File: src/rtl/seg7_pkg.sv
// Shared types and segment constants for the BCD 7-segment counter.
// Segment byte layout: bit7=a .. bit1=g, bit0=dp, active-high.
package seg7_pkg;

    typedef logic [3:0] bcd_digit_t;

    localparam logic [7:0] SEG_0     = 8'hFC;
    localparam logic [7:0] SEG_1     = 8'h60;
    localparam logic [7:0] SEG_2     = 8'hDA;
    localparam logic [7:0] SEG_3     = 8'hF2;
    localparam logic [7:0] SEG_4     = 8'h66;
    localparam logic [7:0] SEG_5     = 8'hB6;
    localparam logic [7:0] SEG_6     = 8'hBE;
    localparam logic [7:0] SEG_7     = 8'hE0;
    localparam logic [7:0] SEG_8     = 8'hFE;
    localparam logic [7:0] SEG_9     = 8'hE6;
    localparam logic [7:0] SEG_BLANK = 8'h00;

    // Non-decimal nibbles collapse to zero so the counter never holds an illegal digit.
    function automatic bcd_digit_t bcd_clip(input bcd_digit_t d);
        return (d > 4'd9) ? 4'd0 : d;
    endfunction

endpackage

File: src/rtl/seg7_bcd_counter_if.sv
// Control and display bundle between a host and seg7_bcd_counter.
interface seg7_bcd_counter_if #(
    parameter int NUM_DIGITS = 3
);
    logic                    en;
    logic                    up;
    logic                    load;
    logic [4*NUM_DIGITS-1:0] load_val;
    logic [4*NUM_DIGITS-1:0] bcd;
    logic [8*NUM_DIGITS-1:0] seg;
    logic                    wrap;

    modport master (output en, up, load, load_val, input bcd, seg, wrap);
    modport slave  (input en, up, load, load_val, output bcd, seg, wrap);
endinterface

File: src/rtl/seg7_decode.sv
// Combinational single-digit BCD to 7-segment decode; non-BCD codes go dark.
module seg7_decode
    import seg7_pkg::*;
(
    input  bcd_digit_t  digit,
    output logic [7:0]  seg
);

    // Digit lookup.
    always_comb begin
        case (digit)
            4'd0:    seg = SEG_0;
            4'd1:    seg = SEG_1;
            4'd2:    seg = SEG_2;
            4'd3:    seg = SEG_3;
            4'd4:    seg = SEG_4;
            4'd5:    seg = SEG_5;
            4'd6:    seg = SEG_6;
            4'd7:    seg = SEG_7;
            4'd8:    seg = SEG_8;
            4'd9:    seg = SEG_9;
            default: seg = SEG_BLANK;
        endcase
    end

endmodule

File: src/rtl/seg7_bcd_counter.sv
// Prescaled up/down BCD counter with registered 7-segment outputs.
// Optional SEG7_LEADING_ZERO_BLANK_EN blanks leading zero digits (digit 0 always shown).
module seg7_bcd_counter
    import seg7_pkg::*;
#(
    parameter int NUM_DIGITS = 3,
    parameter int CLK_DIV    = 1
) (
    input  logic             clk,
    input  logic             rst_n,
    seg7_bcd_counter_if.slave bus
);

    localparam int BW = 4 * NUM_DIGITS;
    localparam int SW = 8 * NUM_DIGITS;
    localparam int PW = (CLK_DIV > 1) ? $clog2(CLK_DIV) : 1;
    localparam logic [PW-1:0] PRESC_MAX = PW'(CLK_DIV - 1);

    function automatic logic [SW-1:0] seg_reset_val();
        logic [SW-1:0] v;
        v = {SW{1'b0}};
        for (int k = 0; k < NUM_DIGITS; k++) begin
`ifdef SEG7_LEADING_ZERO_BLANK_EN
            v[8*k +: 8] = (k == 0) ? SEG_0 : SEG_BLANK;
`else
            v[8*k +: 8] = SEG_0;
`endif
        end
        return v;
    endfunction

    localparam logic [SW-1:0] SEG_RST = seg_reset_val();

    logic [1:0]    rst_sync_r;
    logic [PW-1:0] presc_r;
    logic [BW-1:0] bcd_r;
    logic [SW-1:0] seg_r;
    logic          wrap_r;
    logic          tick_s;
    logic          carry_s;
    logic [BW-1:0] bcd_next_s;
    logic [BW-1:0] load_clean_s;
    logic [SW-1:0] seg_dec_s;
    logic [SW-1:0] seg_next_s;

    // Reset asserts immediately but releases only after two clean clock edges.
    always_ff @(posedge clk or negedge rst_n) begin
        if (!rst_n) begin
            rst_sync_r <= 2'b00;
        end else begin
            rst_sync_r <= {rst_sync_r[0], 1'b1};
        end
    end

    // Tick, decimal step with ripple carry/borrow, and load sanitising.
    always_comb begin
        tick_s       = bus.en && (presc_r == PRESC_MAX);
        bcd_next_s   = bcd_r;
        load_clean_s = {BW{1'b0}};
        carry_s      = 1'b1;
        for (int k = 0; k < NUM_DIGITS; k++) begin
            load_clean_s[4*k +: 4] = bcd_clip(bus.load_val[4*k +: 4]);
            if (!carry_s) begin
                bcd_next_s[4*k +: 4] = bcd_r[4*k +: 4];
            end else if (bus.up) begin
                if (bcd_r[4*k +: 4] == 4'd9) begin
                    bcd_next_s[4*k +: 4] = 4'd0;
                end else begin
                    bcd_next_s[4*k +: 4] = bcd_r[4*k +: 4] + 4'd1;
                    carry_s              = 1'b0;
                end
            end else begin
                if (bcd_r[4*k +: 4] == 4'd0) begin
                    bcd_next_s[4*k +: 4] = 4'd9;
                end else begin
                    bcd_next_s[4*k +: 4] = bcd_r[4*k +: 4] - 4'd1;
                    carry_s              = 1'b0;
                end
            end
        end
    end

    // Counter, prescaler and wrap pulse; load beats a coincident tick.
    always_ff @(posedge clk or negedge rst_n) begin
        if (!rst_n) begin
            presc_r <= {PW{1'b0}};
            bcd_r   <= {BW{1'b0}};
            wrap_r  <= 1'b0;
        end else if (!rst_sync_r[1]) begin
            presc_r <= {PW{1'b0}};
            bcd_r   <= {BW{1'b0}};
            wrap_r  <= 1'b0;
        end else if (bus.load) begin
            presc_r <= {PW{1'b0}};
            bcd_r   <= load_clean_s;
            wrap_r  <= 1'b0;
        end else if (tick_s) begin
            presc_r <= {PW{1'b0}};
            bcd_r   <= bcd_next_s;
            wrap_r  <= carry_s;
        end else if (bus.en) begin
            presc_r <= presc_r + PW'(1'b1);
            wrap_r  <= 1'b0;
        end else begin
            wrap_r  <= 1'b0;
        end
    end

    for (genvar g = 0; g < NUM_DIGITS; g++) begin : g_dec
        seg7_decode u_dec (
            .digit (bcd_r[4*g +: 4]),
            .seg   (seg_dec_s[8*g +: 8])
        );
    end

`ifdef SEG7_LEADING_ZERO_BLANK_EN
    logic lead_s;

    // Scan from the top digit down; a digit is blank while everything above it is zero.
    always_comb begin
        seg_next_s = seg_dec_s;
        lead_s     = 1'b1;
        for (int k = NUM_DIGITS - 1; k >= 1; k--) begin
            lead_s = lead_s && (bcd_r[4*k +: 4] == 4'd0);
            if (lead_s) begin
                seg_next_s[8*k +: 8] = SEG_BLANK;
            end else begin
                seg_next_s[8*k +: 8] = seg_dec_s[8*k +: 8];
            end
        end
    end
`else
    assign seg_next_s = seg_dec_s;
`endif

    // Segment register trails bcd by one clock.
    always_ff @(posedge clk or negedge rst_n) begin
        if (!rst_n) begin
            seg_r <= SEG_RST;
        end else if (!rst_sync_r[1]) begin
            seg_r <= SEG_RST;
        end else begin
            seg_r <= seg_next_s;
        end
    end

    assign bus.bcd  = bcd_r;
    assign bus.seg  = seg_r;
    assign bus.wrap = wrap_r;

endmodule

File: src/flat_wrapper.sv
// flat-port wrapper written by rule: the top's interface ports become plain ports
module seg7_bcd_counter_flat import seg7_pkg::*;
#(
    parameter int NUM_DIGITS = 3,
    parameter int CLK_DIV    = 1
)
  (clk, rst_n, bus_en, bus_up, bus_load, bus_load_val, bus_bcd, bus_seg, bus_wrap);
  seg7_bcd_counter_if #(.NUM_DIGITS(NUM_DIGITS)) bus_i ();
  input  logic clk;
  input  logic rst_n;
  input wire logic [$bits(bus_i.en)-1:0] bus_en;
  input wire logic [$bits(bus_i.up)-1:0] bus_up;
  input wire logic [$bits(bus_i.load)-1:0] bus_load;
  input wire logic [$bits(bus_i.load_val)-1:0] bus_load_val;
  output wire logic [$bits(bus_i.bcd)-1:0] bus_bcd;
  output wire logic [$bits(bus_i.seg)-1:0] bus_seg;
  output wire logic [$bits(bus_i.wrap)-1:0] bus_wrap;
  assign bus_i.en = bus_en;
  assign bus_i.up = bus_up;
  assign bus_i.load = bus_load;
  assign bus_i.load_val = bus_load_val;
  assign bus_bcd = bus_i.bcd;
  assign bus_seg = bus_i.seg;
  assign bus_wrap = bus_i.wrap;
  seg7_bcd_counter #(.NUM_DIGITS(NUM_DIGITS), .CLK_DIV(CLK_DIV)) u_core (.clk(clk), .rst_n(rst_n), .bus(bus_i));
endmodule
File: config.mk
export PLATFORM = ihp-sg13g2
export DESIGN_NAME = seg7_bcd_counter_flat
export DESIGN_NICKNAME = d
export VERILOG_FILES = /design/src/rtl/seg7_pkg.sv /design/src/rtl/seg7_bcd_counter_if.sv /design/src/rtl/seg7_decode.sv /design/src/rtl/seg7_bcd_counter.sv /design/src/flat_wrapper.sv
export SDC_FILE = /design/constraint.sdc
export NUM_CORES = 1
export LEC_CHECK = 0
export CAP_MARGIN = 10
export CORE_MARGIN = 25
export CORE_UTILIZATION = 50
export DETAILED_ROUTE_END_ITERATION = 7
export DONT_BUFFER_PORTS = 1
export GPL_ROUTABILITY_DRIVEN = 0
export PLACE_DENSITY = 0.66
export SETUP_SLACK_MARGIN = 0.05
export SYNTH_ARGS = -nofsm -noshare
export SYNTH_HDL_FRONTEND = slang
export SYNTH_SLANG_ARGS = --single-unit
File: constraint.sdc
create_clock -name clk -period 1.5 [get_ports clk]
set_input_delay 0 -clock clk [delete_from_list [all_inputs] [get_ports clk]]
set_output_delay 0 -clock clk [all_outputs]
set_load 0.01 [all_outputs]
# Word level (Yosys, flattened, before mapping)
# Memories as Yosys holds them, arrays and structs flattened.
# Cells that the tools add are included.
# W data, S select, Z words.
dict set report word_totals {
  register_bits 40
  mem_bits_ro 336
  elab_cells 70
  n_memories 3
}
# memory words word_bits rd rd_clocked_by_memory_dff wr line_no
set memory_table {}
lappend memory_table {{(no name shown)} 16 7 1 0 0 seg7_decode.sv:11} ;# case (digit)
lappend memory_table {{(no name shown)} 16 7 1 0 0 seg7_decode.sv:11}
lappend memory_table {{(no name shown)} 16 7 1 0 0 seg7_decode.sv:11}
dict set report op_classes {
  add_sub_neg 7
  order_cmp 3
  eq_ne 7
  n_mux 36
  bitwise 1
  n_reduce_logical 6
}
# cell n
set ops {}
lappend ops {{$mux W4} 14}
lappend ops {{$mux W12} 3}
lappend ops {{$mux W24} 1}
lappend ops {{$mux W1} 18}
lappend ops {{$add A4 B1 Y4 const B} 3}
lappend ops {{$eq A4 B4 Y1 const B} 3}
lappend ops {{$gt A4 B4 Y1 const B} 3}
lappend ops {{$logic_not A4 Y1} 3}
lappend ops {{$sub A4 B1 Y4 const B} 3}
lappend ops {{$ne A3 B3 Y1 const B} 3}
lappend ops {{$ne A4 B4 Y1 const B} 1}
lappend ops {{$reduce_and A2 Y1} 2}
lappend ops {{$add A1 B1 Y1 const B} 1}
lappend ops {{$logic_and A1 B1 Y1} 1}
lappend ops {{$not A1 Y1} 1}

# Logic depth before layout (Yosys ltp)
dict set report depth {
  ltp_word 8
  depth_mapped 7
  depth_no_buf 5
}

# By module
# From an unflattened synthesis, not the netlist that was laid out.
dict set report hier_totals {
  hier_cells 339
  hier_area_um2 4700.7
}
# module instances cells_per_inst area_each_um2 seq_area_each_um2
set modules_own_cells {}
lappend modules_own_cells {seg7_bcd_counter 1 256 3877.1 1959.6}
lappend modules_own_cells {{seg7_decode (u_core.g_dec[1].u_dec ...)} 2 27 277.6 0.0}
lappend modules_own_cells {{seg7_decode (u_core.g_dec[0].u_dec)} 1 29 268.5 0.0}

# Least setup slack after synthesis
# OpenSTA, ideal clock, no wires.
dict set report synth_timing {
  kind {flip-flop to flip-flop}
  startpoint {register u_core.bcd_r[2], in the netlist u_core.bus.bcd[2]}
  endpoint {register u_core.bcd_r[9], in the netlist u_core.bus.bcd[9]}
  t_arrival_ns 0.927
  required_time_ns 1.382
  slack_ns 0.455
  stages_incl_launch_ff 8
  path_buffers 2
  synth_period_minus_slack_ns 1.045
  path_cell_list {dfrbpq_1 buf_8 or2_1 nor2_2 nand4_1 buf_4 nor4_1 nand2b_1}
}
dict set report synth_between {
  elab_chain_cells 6
  word_cells_on_any_way 8
}
# item line_no
set synth_lines {}
lappend synth_lines {{from (decl)} seg7_bcd_counter.sv:36} ;# logic [BW-1:0] bcd_r;
lappend synth_lines {{from (signal assigned)} seg7_bcd_counter.sv:87} ;# bcd_r <= {BW{1'b0}};
lappend synth_lines {{from (signal assigned)} seg7_bcd_counter.sv:91} ;# bcd_r <= {BW{1'b0}};
lappend synth_lines {{from (signal assigned)} seg7_bcd_counter.sv:95} ;# bcd_r <= load_clean_s;
lappend synth_lines {{$eq A4 B4 Y1 / $logic_not A4 Y1 (equally long branches)} {seg7_bcd_counter.sv:66, seg7_bcd_counter.sv:73}}
lappend synth_lines {{$mux W1, on equally long branches} {seg7_bcd_counter.sv:66, seg7_bcd_counter.sv:73}}
lappend synth_lines {{$mux W1 (*)} seg7_bcd_counter.sv:65} ;# end else if (bus.up) begin
lappend synth_lines {{$mux W1 (*)} seg7_bcd_counter.sv:63} ;# if (!carry_s) begin
lappend synth_lines {{$ne A3 B3 Y1 (no line) (*)} -}
lappend synth_lines {{$reduce_and A2 Y1 (no line) (*)} -}
# Mark *: on every way between the ends. The rest lies on a longest branch, timed or not.
# A chain may end at the register's enable or synchronous reset.

# Final worst setup path
dict set report layout_timing {
  startpoint {register u_core.rst_sync_r[1]}
  endpoint {register u_core.bcd_r[3], in the netlist u_core.bus.bcd[3]}
}
dict set report layout_between {
  elab_chain_cells 1
  word_cells_on_any_way 2
}
# item line_no
set layout_lines {}
lappend layout_lines {{from (decl)} seg7_bcd_counter.sv:34} ;# logic [1:0] rst_sync_r;
lappend layout_lines {{from (signal assigned)} seg7_bcd_counter.sv:51} ;# rst_sync_r <= {rst_sync_r[0], 1'b1};
lappend layout_lines {{$ne A3 B3 Y1 (no line) / $mux W12 (equally long branches)} -}
# Several ways; a longest one is shown, not always the timed one.

==> run metrics <==
status finished clean; # setup viols final 0; max-fanout violation count 0; Resized Gates After CTS 0; Initial Util 52.7%; Syn-to-layout area delta 13.0%; final setup skew 0.00660 ns; vias in the first global route 2153; via count 2170; Metal4 Routed Length 176 um; startpoint types flop; fin nets 355; core footprint 0.00789 sq mm; I/O Buffers 0; leakage 220 nW; clock buffer depth 2; Power Density 467 mW/mm^2; worst setup path class reg -> reg; Die Width 141 um; All-Layer GR Usage 6.35%; f_max 748 MHz; period utilisation layout 89.1%; Final ANT Viol Nets 0; Overall Power 2.19 mW; Top FF cell, synth dfrbpq_1; worst min path class in -> reg; n_taps 0; Starting DRT DRC Count 182; Worst R2R End u_core.bus.bcd[3]; Yosys top cell area share 43.6%; actual slew at the worst max-slew pin 0.328 ns; Post-Route WL 9.02 mm; Setup crit end kind flop; most common cell in the synthesized netlist dfrbpq_1; Max Cap Viol 0; Metal3 wire len 4.20 mm; reg2reg start u_core.rst_sync_r[1]; clock latency on the worst-skew pair 0.23 ns; # IOs 54; Via density 6.40; first-pass GRT wire length 14.0 mm; critical path required time 1.60 ns; Mapped Cells 295; clock root buffer buf_4; CTS Hold Bufs 22; wire length on Metal2 4.64 mm; post-detailed-placement cell area 0.00415 sq mm; yosys warns 1; crit path DAT 1.44 ns; count of pins over their slew limit 0; largest net degree at the start of global routing 38; Final Critical Period 1.34 ns; Avg Cell Area, Syn 14.1 sq um; #FFs+latches synth 37; final setup TNS 0 ns; fraction of layout cells with a size suffix above 1 2.95%; Wirelength per Cell 26.6 um; post-synth top area cell dfrbpq_1; R2R depth 5; sequential share of the synthesized area 43.6%; CTS H-tree lvls 3; DRC 0; fin cells 339; diode count 0; Placed Cells 299; CTS buffer count 9; Pre-antenna DRT Iters 4; critical path peak fanout 7; die area 0.0199 sq mm; hold path depth 3; initial antenna violation count 0; Synth Cell Area 0.00416 sq mm; top cells by count, synth dfrbpq_1 (37), o21ai_1 (36), inv_1 (31), nor2_1 (25), nand2_1 (24); Final Hold Vio Count 0; dpl hpwl 6.29 mm; DIE HEIGHT 141 um; setup repair after global routing missed its margin no; Design Area, Final 0.00470 sq mm; gr ovfl total 0; Cell variety after synth 30; Clock Sinks 37; Slew HR 86.9%; Worst Hold End u_core.bus.bcd[3]; clk slew on worst S/H paths 0.04 ns; Peak supply drop 2.51 mV; hold_ws 0.0203 ns; setup repair bufs after CTS 0; HP Start bus_load; site row count 23; top cells by area, synth dfrbpq_1 (44%), o21ai_1 (7.9%), a21oi_1 (4.6%), nor2_1 (4.4%), nand2_1 (4.2%); TritonCTS clock tree built; reg2reg setup slack 0.16 ns
==> sequential cells by signal, summed over array words and instances (netlist names) <==
register	flops
u_core.bus.wrap	1
u_core.bus.bcd	12
u_core.presc_r	1
u_core.bus.seg	21
u_core.rst_sync_r	2
==> stage by stage <==
step                setup slack [ns]  util, %
floorplan                      0.455        -
global placement               0.331     52.6
detailed placement             0.294     52.6
CTS                            0.257     59.0
global route                  0.0685     59.6
finish                         0.163     59.6
==> routing by layer <==
layer | vias to the layer above | part of all wire (%) | global-route usage, %
Metal5 | - | 0.12 | 0
Metal4 | 2 | 2.0 | 0
Metal3 | 46 | 47 | 10.1
Metal2 | 1005 | 51 | 16.0
Metal1 | 1117 | - | -
==> placed cells by master (no fill, tap or decap), types with 6 or more instances in the layout <==
cell type	synthesis	final
a21o_1	7	7
a21oi_1	21	21
a221oi_1	11	11
a22oi_1	8	8
and2_1	6	6
buf_1	16	31
buf_4	2	9
dfrbpq_1	37	37
dlygate4sd3_1	0	22
inv_1	31	34
nand2_1	24	24
nand2b_1	14	14
nor2_1	25	25
nor3_1	10	10
nor4_1	6	6
o21ai_1	36	36
==> critical path: stages, from the launching register on <==
cell and delay (ns):
dfrbpq_1 0.24, nand2_1 0.22, nor3_1 0.20, nand2_1 0.11, dlygate4sd3_1 0.40, o21ai_1 0.03
==> layout make-up <==
type | instances | area (sq um)
Sequential cell | 37 | 1810
Multi-Input combinational cell | 202 | 1960
Clock inverter | 3 | 16.3
Inverter | 31 | 169
Tie cell | 4 | 29.0
Clock buffer | 9 | 131
Timing Repair Buffer | 53 | 584
Fill cell | 432 | 3190
==> power by group <==
group | switching (mW) | total, mW | internal (mW)
registers | 0.0294 | 1.44 | 1.41
logic | 0.179 | 0.305 | 0.126
clock network | 0.226 | 0.451 | 0.226
==> worst max-delay path by stage <==
stage	slack, ns	depth (start not counted)	startpoint	to
4_1_cts	0.26	1	rst_n	u_core.bus.seg[11]
3_3_place_gp	0.33	6	u_core.bus.bcd[2]	u_core.bus.bcd[9]
5_1_grt	0.07	5	u_core.rst_sync_r[1]	u_core.bus.bcd[3]
2_1_floorplan	0.45	7	u_core.bus.bcd[2]	u_core.bus.bcd[9]
6_report	0.16	5	u_core.rst_sync_r[1]	u_core.bus.bcd[3]
3_5_place_dp	0.29	6	u_core.bus.bcd[2]	u_core.bus.bcd[9]
==> cells by family after synthesis <==
kind of cell | count (synthesis) | synth area share (%)
buffers and inverters | 54 | 8.99
XOR/XNOR | 7 | 2.44
flip-flops | 37 | 43.6
other | 2 | 0.349
AND/OR/NAND/NOR | 109 | 22.8
AO/OA/AOI/OAI | 83 | 20.5
multiplexers | 3 | 1.31
Power figures use the tool's default switching activity.
